[config.mk]
export PLATFORM = ihp-sg13g2
export DESIGN_NAME = block_read_data
export DESIGN_NICKNAME = d
export VERILOG_FILES = /design/src/rtl/sort_pkg.sv /design/src/rtl/ram_read_data.sv /design/src/rtl/block_read_data.sv
export SDC_FILE = /design/constraint.sdc
export NUM_CORES = 1
export LEC_CHECK = 0
export ABC_AREA = 1
export BUFFER_PORTS_ARGS = -buffer_cell sg13g2_buf_2
export CORE_AREA = 30 30 93 96
export DETAILED_ROUTE_END_ITERATION = 8
export DIE_AREA = 0 0 123 126
export PLACE_DENSITY_LB_ADDON = 0.12
export SYNTH_ARGS = -nofsm -noshare
export SYNTH_HDL_FRONTEND = slang
export SYNTH_HIERARCHICAL = 1
export SYNTH_SLANG_ARGS = --single-unit
[constraint.sdc]
create_clock -name i_clk -period 0.8 [get_ports i_clk]
set_input_delay 0.16 -clock i_clk [delete_from_list [all_inputs] [get_ports i_clk]]
set_output_delay 0.16 -clock i_clk [all_outputs]
set_load 0.005 [all_outputs]
[src/rtl/sort_pkg.sv]
// Shared types and limits for the sort datapath RAM access blocks.
package sort_pkg;

  localparam int RD_LATENCY_MAX = 15;

  typedef enum logic [2:0] {
    IDLE = 3'd0,
    REQ  = 3'd1,
    WAIT = 3'd2,
    CAPT = 3'd3,
    DONE = 3'd4
  } rd_state_e;

endpackage

[src/rtl/ram_read_data.sv]
// Read sequencer for the data RAM: issues one strobe, waits the fixed read
// latency and flags the cycle in which the RAM word must be captured.
module ram_read_data
  import sort_pkg::*;
#(
  parameter int RD_LATENCY = 1
) (
  input  logic clk,
  input  logic rst,
  input  logic start,
  output logic rd_strobe,
  output logic busy,
  output logic capt,
  output logic done
);

  localparam int CNT_W = $clog2(RD_LATENCY + 1);

  if (RD_LATENCY < 1 || RD_LATENCY > RD_LATENCY_MAX) begin : g_latency_check
    $error("ram_read_data: RD_LATENCY must be within 1..RD_LATENCY_MAX");
  end

  rd_state_e        state;
  logic [CNT_W-1:0] cnt;

  // Sequencer FSM; all outputs are decoded one cycle early so they are registered.
  always_ff @(posedge clk) begin
    if (rst) begin
      state     <= IDLE;
      cnt       <= '0;
      rd_strobe <= 1'b0;
      busy      <= 1'b0;
      capt      <= 1'b0;
      done      <= 1'b0;
    end else begin
      rd_strobe <= 1'b0;
      capt      <= 1'b0;
      done      <= 1'b0;
      case (state)
        IDLE: begin
          if (start) begin
            state     <= REQ;
            rd_strobe <= 1'b1;
            busy      <= 1'b1;
          end
        end
        REQ: begin
          if (RD_LATENCY == 1) begin
            state <= CAPT;
            capt  <= 1'b1;
          end else begin
            cnt   <= CNT_W'(RD_LATENCY - 1);
            state <= WAIT;
          end
        end
        WAIT: begin
          // Counter saturates at zero so a corrupted value cannot wrap around.
          if (cnt != '0) begin
            cnt <= cnt - CNT_W'(1);
          end
          if (cnt <= CNT_W'(1)) begin
            state <= CAPT;
            capt  <= 1'b1;
          end
        end
        CAPT: begin
          state <= DONE;
          done  <= 1'b1;
        end
        DONE: begin
          state <= IDLE;
          busy  <= 1'b0;
        end
        default: begin
          state <= IDLE;
          cnt   <= '0;
          busy  <= 1'b0;
        end
      endcase
    end
  end

endmodule

[src/rtl/block_read_data.sv]
// Read side of the sort datapath: edge-triggered RAM read whose result lands
// in either the key or the temp-min register.
module block_read_data
  import sort_pkg::*;
#(
  parameter int SIZE_DATA  = 8,
  parameter int RD_LATENCY = 1
) (
  input  logic                 i_clk,
  input  logic                 i_rst,
  input  logic                 i_rd_en,
  input  logic                 i_sel_rd,
  input  logic [SIZE_DATA-1:0] i_data_ram,
  output logic                 o_rd_en,
  output logic [SIZE_DATA-1:0] o_data_key,
  output logic [SIZE_DATA-1:0] o_temp_min,
  output logic                 o_busy,
  output logic                 o_done
);

  logic r_rd_en_d;
  logic r_sel;
  logic start;
  logic capt;

  // The sequencer reports busy in every state except IDLE.
  assign start = i_rd_en & ~r_rd_en_d & ~o_busy;

  // Edge detect, destination latch and capture demux.
  always_ff @(posedge i_clk) begin
    if (i_rst) begin
      r_rd_en_d  <= 1'b0;
      r_sel      <= 1'b0;
      o_data_key <= '0;
      o_temp_min <= '0;
    end else begin
      r_rd_en_d <= i_rd_en;
      if (start) begin
        r_sel <= i_sel_rd;
      end
      if (capt) begin
        if (r_sel) begin
          o_temp_min <= i_data_ram;
        end else begin
          o_data_key <= i_data_ram;
        end
      end
    end
  end

  ram_read_data #(
    .RD_LATENCY(RD_LATENCY)
  ) u_ram_read_data (
    .clk      (i_clk),
    .rst      (i_rst),
    .start    (start),
    .rd_strobe(o_rd_en),
    .busy     (o_busy),
    .capt     (capt),
    .done     (o_done)
  );

endmodule

== Yosys cells after proc, flatten, opt, wreduce, memory -nomap -nowiden ==
Index checks and enable logic that the tools add are counted.

* Add/sub/neg operators: 0
* Multiply operators: 0
* Divide/modulo/power cells: 0
* Magnitude comparators: 0
* Equal/unequal tests: 4
* Shift-type cells: 0
* Multiplexer cells: 7
* Bitwise logic cells: 7
* Reductions and logical operators: 7

{| class="wikitable"
|+ Operator list
! kind !! number
|-
| 3-bit one-hot mux with 3 select lines || 1
|-
| 3-bit by 2-bit equality test with 1-bit output, second input constant || 2
|-
| 2-bit AND reduction || 3
|-
| 1-bit NOT || 5
|-
| 1-bit 2-to-1 mux || 4
|-
| 2-bit OR reduction || 2
|-
| 3-bit by 1-bit equality test with 1-bit output, second input constant || 1
|-
| 3-bit zero test || 1
|-
| 3-bit 2-to-1 mux || 1
|-
| 3-bit OR reduction || 1
|-
| 1-bit AND || 2
|-
| 2-bit != test, second input constant || 1
|-
| 1-bit one-hot mux with 2 select lines || 1
|}

* Register bits: 25
* Bits in latches: 0
* Bits in writable memories: 0
* Memory bits (read-only): 0
* Input port bits: 12
* Output and inout port bits: 19
* Logic and storage cells: 34
* Memories kept: 0

== Depth between registers and ports, before layout ==
Gate-level depths: netlist (run 1).

* Word-level depth: 5
* Depth in mapped cells: 6
* Depth with buffers taken out: 6

== Hierarchy ==
The synthesis (run 1) kept the hierarchy.

{| class="wikitable"
|+ Modules (own cells, without submodules)
! module !! times used !! cells an instance !! area an instance (µm²) !! seq. area each (µm²)
|-
| block_read_data || 1 || 85 || 1431.6 || 881.8
|-
| ram_read_data || 1 || 22 || 466.3 || 342.9
|}

== Worst setup path after synthesis (run 1) ==
Ideal clock, no wire load.

* Path kind: flip-flop to flip-flop
* Start: register r_sel
* End: register o_temp_min[5]
* Library setup time: 122 ps
* Arrival time: 530 ps
* Data required time: 678 ps
* Path slack: 148 ps
* Stages on the path, launching flop included: 5
* Buffers on the path: 1
* Clock period less this slack: 652 ps
* Cells stage by stage: dfrbpq_1 -> nand2_2 -> buf_8 -> o21ai_1 -> a21oi_1

* Cells in the longest elaborated chain, start to end: 1

{| class="wikitable"
|+ RTL lines
! item !! line !! source
|-
| start, declared || block_read_data.sv:22 || <nowiki>logic r_sel;</nowiki>
|-
| start signal, assigned || block_read_data.sv:39 || <nowiki>r_sel <= i_sel_rd;</nowiki>
|-
| 2-bit AND reduction (no source line) || - ||
|-
| end signal, assigned || block_read_data.sv:43 || <nowiki>o_temp_min <= i_data_ram;</nowiki>
|-
| end, declared || block_read_data.sv:16 || <nowiki>output logic [SIZE_DATA-1:0] o_temp_min,</nowiki>
|}

No other way between the ends.
A chain may end at the register's enable or synchronous reset.

== Final worst setup path (run 1) ==
* Start: register u_ram_read_data.busy
* End: register u_ram_read_data.busy

* Cells in the longest elaborated chain, start to end: 4

{| class="wikitable"
|+ RTL lines
! item !! line !! source
|-
| start, declared || ram_read_data.sv:12 || <nowiki>output logic busy,</nowiki>
|-
| start signal, assigned || ram_read_data.sv:32 || <nowiki>busy <= 1'b0;</nowiki>
|-
| start signal, assigned || ram_read_data.sv:44 || <nowiki>busy <= 1'b1;</nowiki>
|-
| start signal, assigned || ram_read_data.sv:72 || <nowiki>busy <= 1'b0;</nowiki>
|-
| 1-bit NOT || block_read_data.sv:27 || <nowiki>assign start = i_rd_en & ~r_rd_en_d & ~o_busy;</nowiki>
|-
| 1-bit AND || block_read_data.sv:27 ||
|-
| named net start || block_read_data.sv:23 || <nowiki>logic start;</nowiki>
|-
| 2-bit != test (no source line) || - ||
|-
| 2-bit AND reduction (no source line) || - ||
|}

The timed path passes the listed nets, and every way through them passes these cells.

==> results of run 1 <==
worst max-delay path, stage by stage, from the launching register on:
cell	delay, ns
dfrbpq_1	0.23
nor2_2	0.09
nand2_1	0.08
inv_1	0.06
nand3_1	0.10
nand2_1	0.05
worst min-delay path by stage:
stage	depth (start not counted)	start	endpoint
finish	2	i_rst	r_rd_en_d
global route	2	i_rst	r_rd_en_d
CTS	2	i_rst	r_rd_en_d
detailed placement	2	o_temp_min[7]	o_temp_min[7]
global placement	2	o_temp_min[0]	o_temp_min[0]
floorplan	2	i_rd_en	r_rd_en_d
per-layer routing:
layer / GRT usage (%) / up-vias / part of all wire, %
Metal4: 0 / 0 / 1.3
Metal5: 0 / - / 0
Metal1: - / 454 / -
Metal3: 4.89 / 8 / 39
Metal2: 8.99 / 328 / 60
state kept, by name, summed over array words and instances, names as in the netlist:
name                       flops
r_sel                          1
u_ram_read_data/busy           1
o_data_key                     8
o_temp_min                     8
u_ram_read_data/capt           1
u_ram_read_data/rd_strobe      1
r_rd_en_d                      1
u_ram_read_data/state          3
u_ram_read_data/done           1
stage by stage:
stage / worst slack, ns / total power [W] / area, um^2
6_report: 0.0802 / 0.00253 / 2400
5_1_grt: -0.000957 / 0.00264 / 2400
3_5_place_dp: 0.0298 / 0.00217 / 2340
2_1_floorplan: 0.148 / 0.00204 / 2060
3_3_place_gp: 0.102 / 0.00216 / 2340
4_1_cts: 0.0651 / 0.00255 / 2400
power breakdown:
group	switching, W	internal [W]
clock network	0.000264	0.000137
logic	0.000151	0.000117
registers	0.0000399	0.00183
total	0.000454	0.00208
cells in the final DEF (no fill, tap or decap), drive strengths merged:
| cell | instances |
|---|---|
| nand3 | 2 |
| nor2b | 3 |
| inv | 20 |
| tiehi | 25 |
| nor2 | 22 |
| nand2 | 9 |
| buf | 40 |
| nor3 | 8 |
| a21oi | 9 |
| o21ai | 8 |
| dfrbpq | 25 |
cell families after synthesis:
logic type             synth area share [%]
and+or+nand+nor                        19.0
DFF                                    64.5
AOI/OAI and AO/OA                      8.13
buffers and inverters                  7.55
other                                 0.765
final cells by class:
class                   count  area, um^2
clock buffers               5        45.4
flip-flops and latches     25        1220
multi-input cells          61         519
repair buffers             35         308
tie cells                  25         181
inverters                  17         105
fillers                   218        1610
clock inverters             3        16.3
==> results.cfg, run 1 <==
[route]
drt-vias-per-instance = 4.62
routed-wl-metal4_um = 45
first_iter_violations = 30
routed-wl-metal3_um = 1400
postRouteAntennaNets = 0
totalWireLength_um = 3570
drt_pass1_iterations = 4
post_drt_wl_per_cell_um = 20.9
metal2_length_um = 2130
detail_route.drc_violations = 0
via_count = 790

[global_routing]
globalRouteOverflowTotal = 0
initial_antenna_violation_count = 0
grtUsageTotal_pct = 3.34
pin_count_of_the_biggest_net_entering_global_routing = 9
grt_first_pass_wirelength_um = 5480
first_global_vias = 851

[finish]
utilization_pct = 59.9
finalNonFillerCells = 171
num_antenna_cells = 0
areaGrowthSynthToFinish_pct = 26.5
drive_above_1_share_pct = 25.7
fin_nets = 182

[pwr]
power_per_cell_area_nw_per_um2 = 1060
p_leak_nw = 111
ir_worst_vdd_mv = 17.2

[synth]
dominantRegCellSynth = dfrbpq_1
flops_latches_synth = 25
syn-instance-count = 107
synth_warnings = 4
synth_cell_type_count = 16
synth_common_cells = dfrbpq_1 (25), nor2_1 (20), inv_1 (14), a21oi_1 (9)
syn_area_um2 = 1900
synth_largest_type_area_fraction_pct = 64.5
yosysTopAreaCell = dfrbpq_1
yosysSeqAreaShare_pct = 64.5
syn-mean-instance-area_um2 = 17.7
synth_most_common_cell = dfrbpq_1
cell_types_occupying_the_most_area_after_synthesis = dfrbpq_1 (65%), nor2_1 (7.6%), a21oi_1 (4.3%), inv_1 (4.0%), nor3_1 (3.8%)

[setup_path]
reg2reg_from = u_ram_read_data/busy
reg_to_reg_slack_setup_ns = 0.08
path_max_fanout = 3
worstSetupPathType = flop to flop
arrival_ns = 0.81
worstRegToRegCells = 5
crit_path_start = u_ram_read_data/busy
endpoint = u_ram_read_data/busy
rr_endpoint = u_ram_read_data/busy
worstPathRequired_ns = 0.89
worstSetupStartpointType = flop
worst_setup_path_end_kind = flop

[clocking]
worst_skew_pair.late_latency_ns = 0.21
post_cts_hold_buffer_count = 0
tritoncts = done
cts_h_tree_depth = 2
numCtsBuffers = 5
cts.sinks = 25
resized_after_cts = 0
post-cts-setup-buffer-count = 0
clk_path_buf_depth = 2
clkSlewWorstSetupHoldPaths_ns = 0.07
cts-root-buf = buf_2

[die]
die-area_um2 = 15500
floorplan.die.width_um = 123
tapcell.inserted = 0
num_rows = 17
core_area_um2 = 4010
ios = 31
dieHeight_um = 126
starting_utilization_of_the_core_area_pct = 47.3

[timing]
final-max-slew-violation-count = 0
fin_setup_tns_ns = 0
final_period_demand_of_the_worst_path_ns = 0.720
transition_at_the_pin_with_the_smallest_max_transition_slack_ns = 0.153
worst_hold_slack_ns = 0.108
timing.max_slew.rel_slack_pct = 93.9
fmax_ghz = 1.39
setup_violations = 0
hold_violations = 0
number_of_max_fanout_violations_in_the_final_report = 0
finClkSkew_ns = 0.00363
min_period_over_period_pct = 90.0

[placement]
gp_congestion = 0.525
port_buffers = 30
detailedPlacementHpwl_um = 2960
post_place_cells = 163

[run]
max_cap_check_violation_count = 0

[worst_hold_path]
min-delay-path-class = primary input to flop

[run_status]
outcome = finished, final reports clean
No activity file was read; power rests on OpenSTA's default activity.
==> run 2: changes to the inputs <==
ABC_AREA = default   (was 1)
==> results.cfg, run 2 <==
[die]
core_area_um2 = 4010
tapcell.inserted = 0
die-area_um2 = 15500
num_rows = 17
starting_utilization_of_the_core_area_pct = 47.5
dieHeight_um = 126
floorplan.die.width_um = 123
ios = 31

[clocking]
cts-root-buf = buf_2
cts_h_tree_depth = 2
clkSlewWorstSetupHoldPaths_ns = 0.07
cts.sinks = 25
clk_path_buf_depth = 2
tritoncts = done
post_cts_hold_buffer_count = 0
worst_skew_pair.late_latency_ns = 0.20
numCtsBuffers = 5

[synth]
dominantRegCellSynth = dfrbpq_1
yosysSeqAreaShare_pct = 64.3
syn-instance-count = 103
syn_area_um2 = 1900
cell_types_occupying_the_most_area_after_synthesis = dfrbpq_1 (64%), nand2_1 (13%), a21oi_1 (8.1%), nor2_1 (1.9%), nor2b_1 (1.9%)
synth_cell_type_count = 18
synth_common_cells = nand2_1 (33), dfrbpq_1 (25), a21oi_1 (17), nor2_1 (5), nor2b_1 (4)
synth_warnings = 4
flops_latches_synth = 25
synth_most_common_cell = nand2_1
yosysTopAreaCell = dfrbpq_1
synth_largest_type_area_fraction_pct = 64.3
syn-mean-instance-area_um2 = 18.5

[worst_hold_path]
min-delay-path-class = primary input to flop
hold_path_startpoint = i_data_ram[0]

[finish]
utilization_pct = 59.4
num_antenna_cells = 0
most-common-layout-cells = buf_2 (35), nand2_1 (33), tiehi (25), dfrbpq_1 (24), a21oi_1 (17)
fin_nets = 174
biggestRegsByFlops = o_data_key: 8 flops, o_temp_min: 8 flops, u_ram_read_data/state: 3 flops
postLayoutCellArea_um2 = 2380
layout.filler_cells = 220
drive_above_1_share_pct = 25.8
areaGrowthSynthToFinish_pct = 25.2
layout_commonest_cell = buf_2

[timing]
finClkSkew_ns = 0.00320
final_period_demand_of_the_worst_path_ns = 0.714
hold_violations = 0
fmax_ghz = 1.40
rsz0062_at_grt = no
setup_violations = 0
fin_setup_tns_ns = 0
timing.max_slew.rel_slack_pct = 93.1
final-max-slew-violation-count = 0
min_period_over_period_pct = 89.2
number_of_max_fanout_violations_in_the_final_report = 0
transition_at_the_pin_with_the_smallest_max_transition_slack_ns = 0.172

[setup_path]
arrival_ns = 0.80
worst_setup_path_end_kind = flop
crit_path_start = u_ram_read_data/capt
worstSetupStartpointType = flop
worstSetupPathType = flop to flop
reg2reg_from = u_ram_read_data/capt
worstPathRequired_ns = 0.88
path_max_fanout = 8

[route]
detail_route.drc_violations = 0
postRouteAntennaNets = 0
drt-vias-per-instance = 4.82
totalWireLength_um = 3650
post_drt_wl_per_cell_um = 22.4
drt_pass1_iterations = 4
via_count = 785
first_iter_violations = 29

[pwr]
ir_worst_vdd_mv = 10.1
p_leak_nw = 110
power_per_cell_area_nw_per_um2 = 1080

[placement]
port_buffers = 30
detailedPlacementHpwl_um = 3020
dpl_cell_area_um2 = 2320
gp_congestion = 0.526

[global_routing]
first_global_vias = 823
globalRouteOverflowTotal = 0
grtUsageTotal_pct = 3.38
initial_antenna_violation_count = 0
pin_count_of_the_biggest_net_entering_global_routing = 9
grt_first_pass_wirelength_um = 5600

[run]
max_cap_check_violation_count = 0

[run_status]
outcome = finished, final reports clean
run 2: cell count changes after synthesis, moves of 7 or more:
cell	change
nor3_1	-7
a21oi_1	+8
nand2_1	+27
o21ai_1	-8
nor2_1	-15
inv_1	-12
run 2: metrics by stage:
step                instances  hold slack, ns  setup WS [ns]  power, W
floorplan                 126           0.263          0.172   0.00209
global placement          155           0.283         0.0782   0.00220
detailed placement        155           0.290         0.0595   0.00221
CTS                       163           0.111         0.0367   0.00259
global route              163          0.0941         0.0254   0.00268
finish                    163           0.121         0.0862   0.00257
run 2: routing by layer:
layer | wire [um] | global-route usage, %
Metal2 | 2150 | 8.60
Metal3 | 1480 | 5.34
Metal4 | 28 | 0
Metal5 | 0 | 0
run 2: layout make-up:
| cell class | instances | area (um^2) | area share [%] |
|---|---|---|---|
| Multi-Input combinational cell | 70 | 608 | 25.5 |
| Clock buffer | 5 | 45.4 | 1.90 |
| Sequential cell | 25 | 1230 | 51.5 |
| Timing Repair Buffer | 33 | 294 | 12.3 |
| Tie cell | 25 | 181 | 7.62 |
| Inverter | 2 | 10.9 | 0.457 |
| Clock inverter | 3 | 16.3 | 0.685 |
run 2: power breakdown:
| group | total (W) | switching (W) | internal (W) |
|---|---|---|---|
| clock network | 0.000397 | 0.000260 | 0.000137 |
| logic | 0.000279 | 0.000150 | 0.000129 |
| registers | 0.00189 | 0.0000527 | 0.00184 |
| total | 0.00257 | 0.000463 | 0.00210 |
run 2: what timing repair did:
| action | 4_1_cts | 5_1_grt |
|---|---|---|
| setup buffers | 0 | 0 |
| resized for setup | 0 | 2 |
| setup endpoints to repair | 0 | 10 |
run 2: kinds of logic (layout without fill, tap and decap cells):
kind of cell	count (synthesis)	in the layout	share of synthesized area [%]
mux	1	1	0.953
buf+inv	6	43	3.05
xor+xnor	1	1	0.763
flops	25	25	64.3
compound gates	17	17	8.10
other cells	2	25	0.763
simple gates	51	51	22.0
run 2: path summary, 6_finish.rpt:
path | endpoint | slack [ns] | cells past startpoint
max | o_data_key[4] | 0.09 | 3
min | o_data_key[0] | 0.12 | 3
max reg2reg | o_data_key[4] | 0.09 | 3
min reg2reg | o_data_key[0] | 0.31 | 2
run 2: critical path, cell delays in order (launching register included):
cell and delay [ns]:
dfrbpq_2 0.22, nor2b_2 0.20, nand2_1 0.09, a21oi_1 0.08
==> run 3: changes to the inputs <==
BUFFER_PORTS_ARGS = default   (was -buffer_cell sg13g2_buf_2)
CTS_CLUSTER_DIAMETER = 120   (was default)
DONT_BUFFER_PORTS = 1   (was default)
==> results.cfg, run 3 (same netlist as run 2, synthesis figures left out) <==
[worst_hold_path]
min-delay-path-class = primary input to flop
hold_path_startpoint = i_rst

[timing]
rsz0062_at_grt = no
hold_violations = 0
finClkSkew_ns = 0.00666
setup_violations = 0
final_period_demand_of_the_worst_path_ns = 0.729
transition_at_the_pin_with_the_smallest_max_transition_slack_ns = 0.166
worst_hold_slack_ns = 0.00188
number_of_max_fanout_violations_in_the_final_report = 0
fin_setup_tns_ns = 0
min_period_over_period_pct = 91.2
timing.max_slew.rel_slack_pct = 93.4
final-max-slew-violation-count = 0
fmax_ghz = 1.37

[clocking]
cts_h_tree_depth = 2
numCtsBuffers = 5
clk_path_buf_depth = 2
cts-root-buf = buf_2
cts.sinks = 25
worst_skew_pair.late_latency_ns = 0.21
tritoncts = done
clkSlewWorstSetupHoldPaths_ns = 0.07
post-cts-setup-buffer-count = 0

[setup_path]
path_max_fanout = 8
worstPathRequired_ns = 0.88
worstSetupStartpointType = flop
reg2reg_from = r_sel
crit_path_start = r_sel
worstSetupPathType = flop to flop
worst_setup_path_end_kind = flop
arrival_ns = 0.81

[global_routing]
initial_antenna_violation_count = 0
globalRouteOverflowTotal = 0
pin_count_of_the_biggest_net_entering_global_routing = 20
first_global_vias = 678
grtUsageTotal_pct = 3.21
grt_first_pass_wirelength_um = 5210

[route]
totalWireLength_um = 3460
detail_route.drc_violations = 0
drt-vias-per-instance = 5.11
postRouteAntennaNets = 0
drt_pass1_iterations = 4
first_iter_violations = 22
post_drt_wl_per_cell_um = 26.2
via_count = 675

[placement]
port_buffers = 0
detailedPlacementHpwl_um = 2760
gp_congestion = 0.517

[finish]
most-common-layout-cells = nand2_1 (33), tiehi (25), dfrbpq_1 (24), a21oi_1 (17)
fin_nets = 143
drive_above_1_share_pct = 8.33
biggestRegsByFlops = o_data_key: 8 flops, o_temp_min: 8 flops, u_ram_read_data/state: 3 flops
areaGrowthSynthToFinish_pct = 11.3
utilization_pct = 52.9
layout_commonest_cell = nand2_1
num_antenna_cells = 0

[run]
max_cap_check_violation_count = 0

[die]
floorplan.die.width_um = 123
starting_utilization_of_the_core_area_pct = 47.5
num_rows = 17
tapcell.inserted = 0
ios = 31
dieHeight_um = 126
core_area_um2 = 4010
die-area_um2 = 15500

[pwr]
ir_worst_vdd_mv = 8.60
power_per_cell_area_nw_per_um2 = 1170
p_leak_nw = 124

[run_status]
outcome = finished, final reports clean
==> run 3: power by group <==
group	switching, W	internal [W]
Combinational	0.000109	0.0000828
Clock	0.000255	0.000137
Sequential	0.0000651	0.00184
Total	0.000429	0.00206
==> run 3: what timing repair did <==
item,in CTS,in global routing
endpoints found under the setup margin,0,1
endpoints found under the hold margin,2,11
gates resized for setup,0,1
hold buffers,1,1
==> run 3: worst paths after layout <==
check | to | cells past startpoint | slack (ns)
max | o_temp_min[6] | 3 | 0.07
min | o_temp_min[2] | 1 | 0.002
max reg2reg | o_temp_min[6] | 3 | 0.07
min reg2reg | o_data_key[2] | 2 | 0.32
==> run 3: layer usage <==
layer / vias up / GRT usage, % / routed length (um)
Metal2: 288 / 8.37 / 1990
Metal4: 0 / 0 / 16
Metal1: 379 / - / -
Metal5: - / 0 / 0
Metal3: 8 / 4.93 / 1450
==> run 3: cell type report <==
cell class	count	area (um^2)
Fill cell	229	1890
Sequential cell	25	1230
Multi-Input combinational cell	70	606
Tie cell	25	181
Clock buffer	5	45.4
Timing Repair Buffer	2	32.7
Clock inverter	3	16.3
Inverter	2	10.9
==> run 3: critical path: stages, from the launching register on <==
cell,delay [ns]
dfrbpq_1,0.25
and2_1,0.20
nand2_1,0.08
a21oi_1,0.08
==> run 3: stage by stage <==
step                std cells  worst slack [ns]  cell area (um^2)  power, W
floorplan                 126             0.172              2070   0.00209
global placement          122            0.0897              2020   0.00213
detailed placement        122            0.0713              2020   0.00213
CTS                       131            0.0485              2100   0.00251
global route              132          0.000300              2120   0.00259
finish                    132            0.0707              2120   0.00249
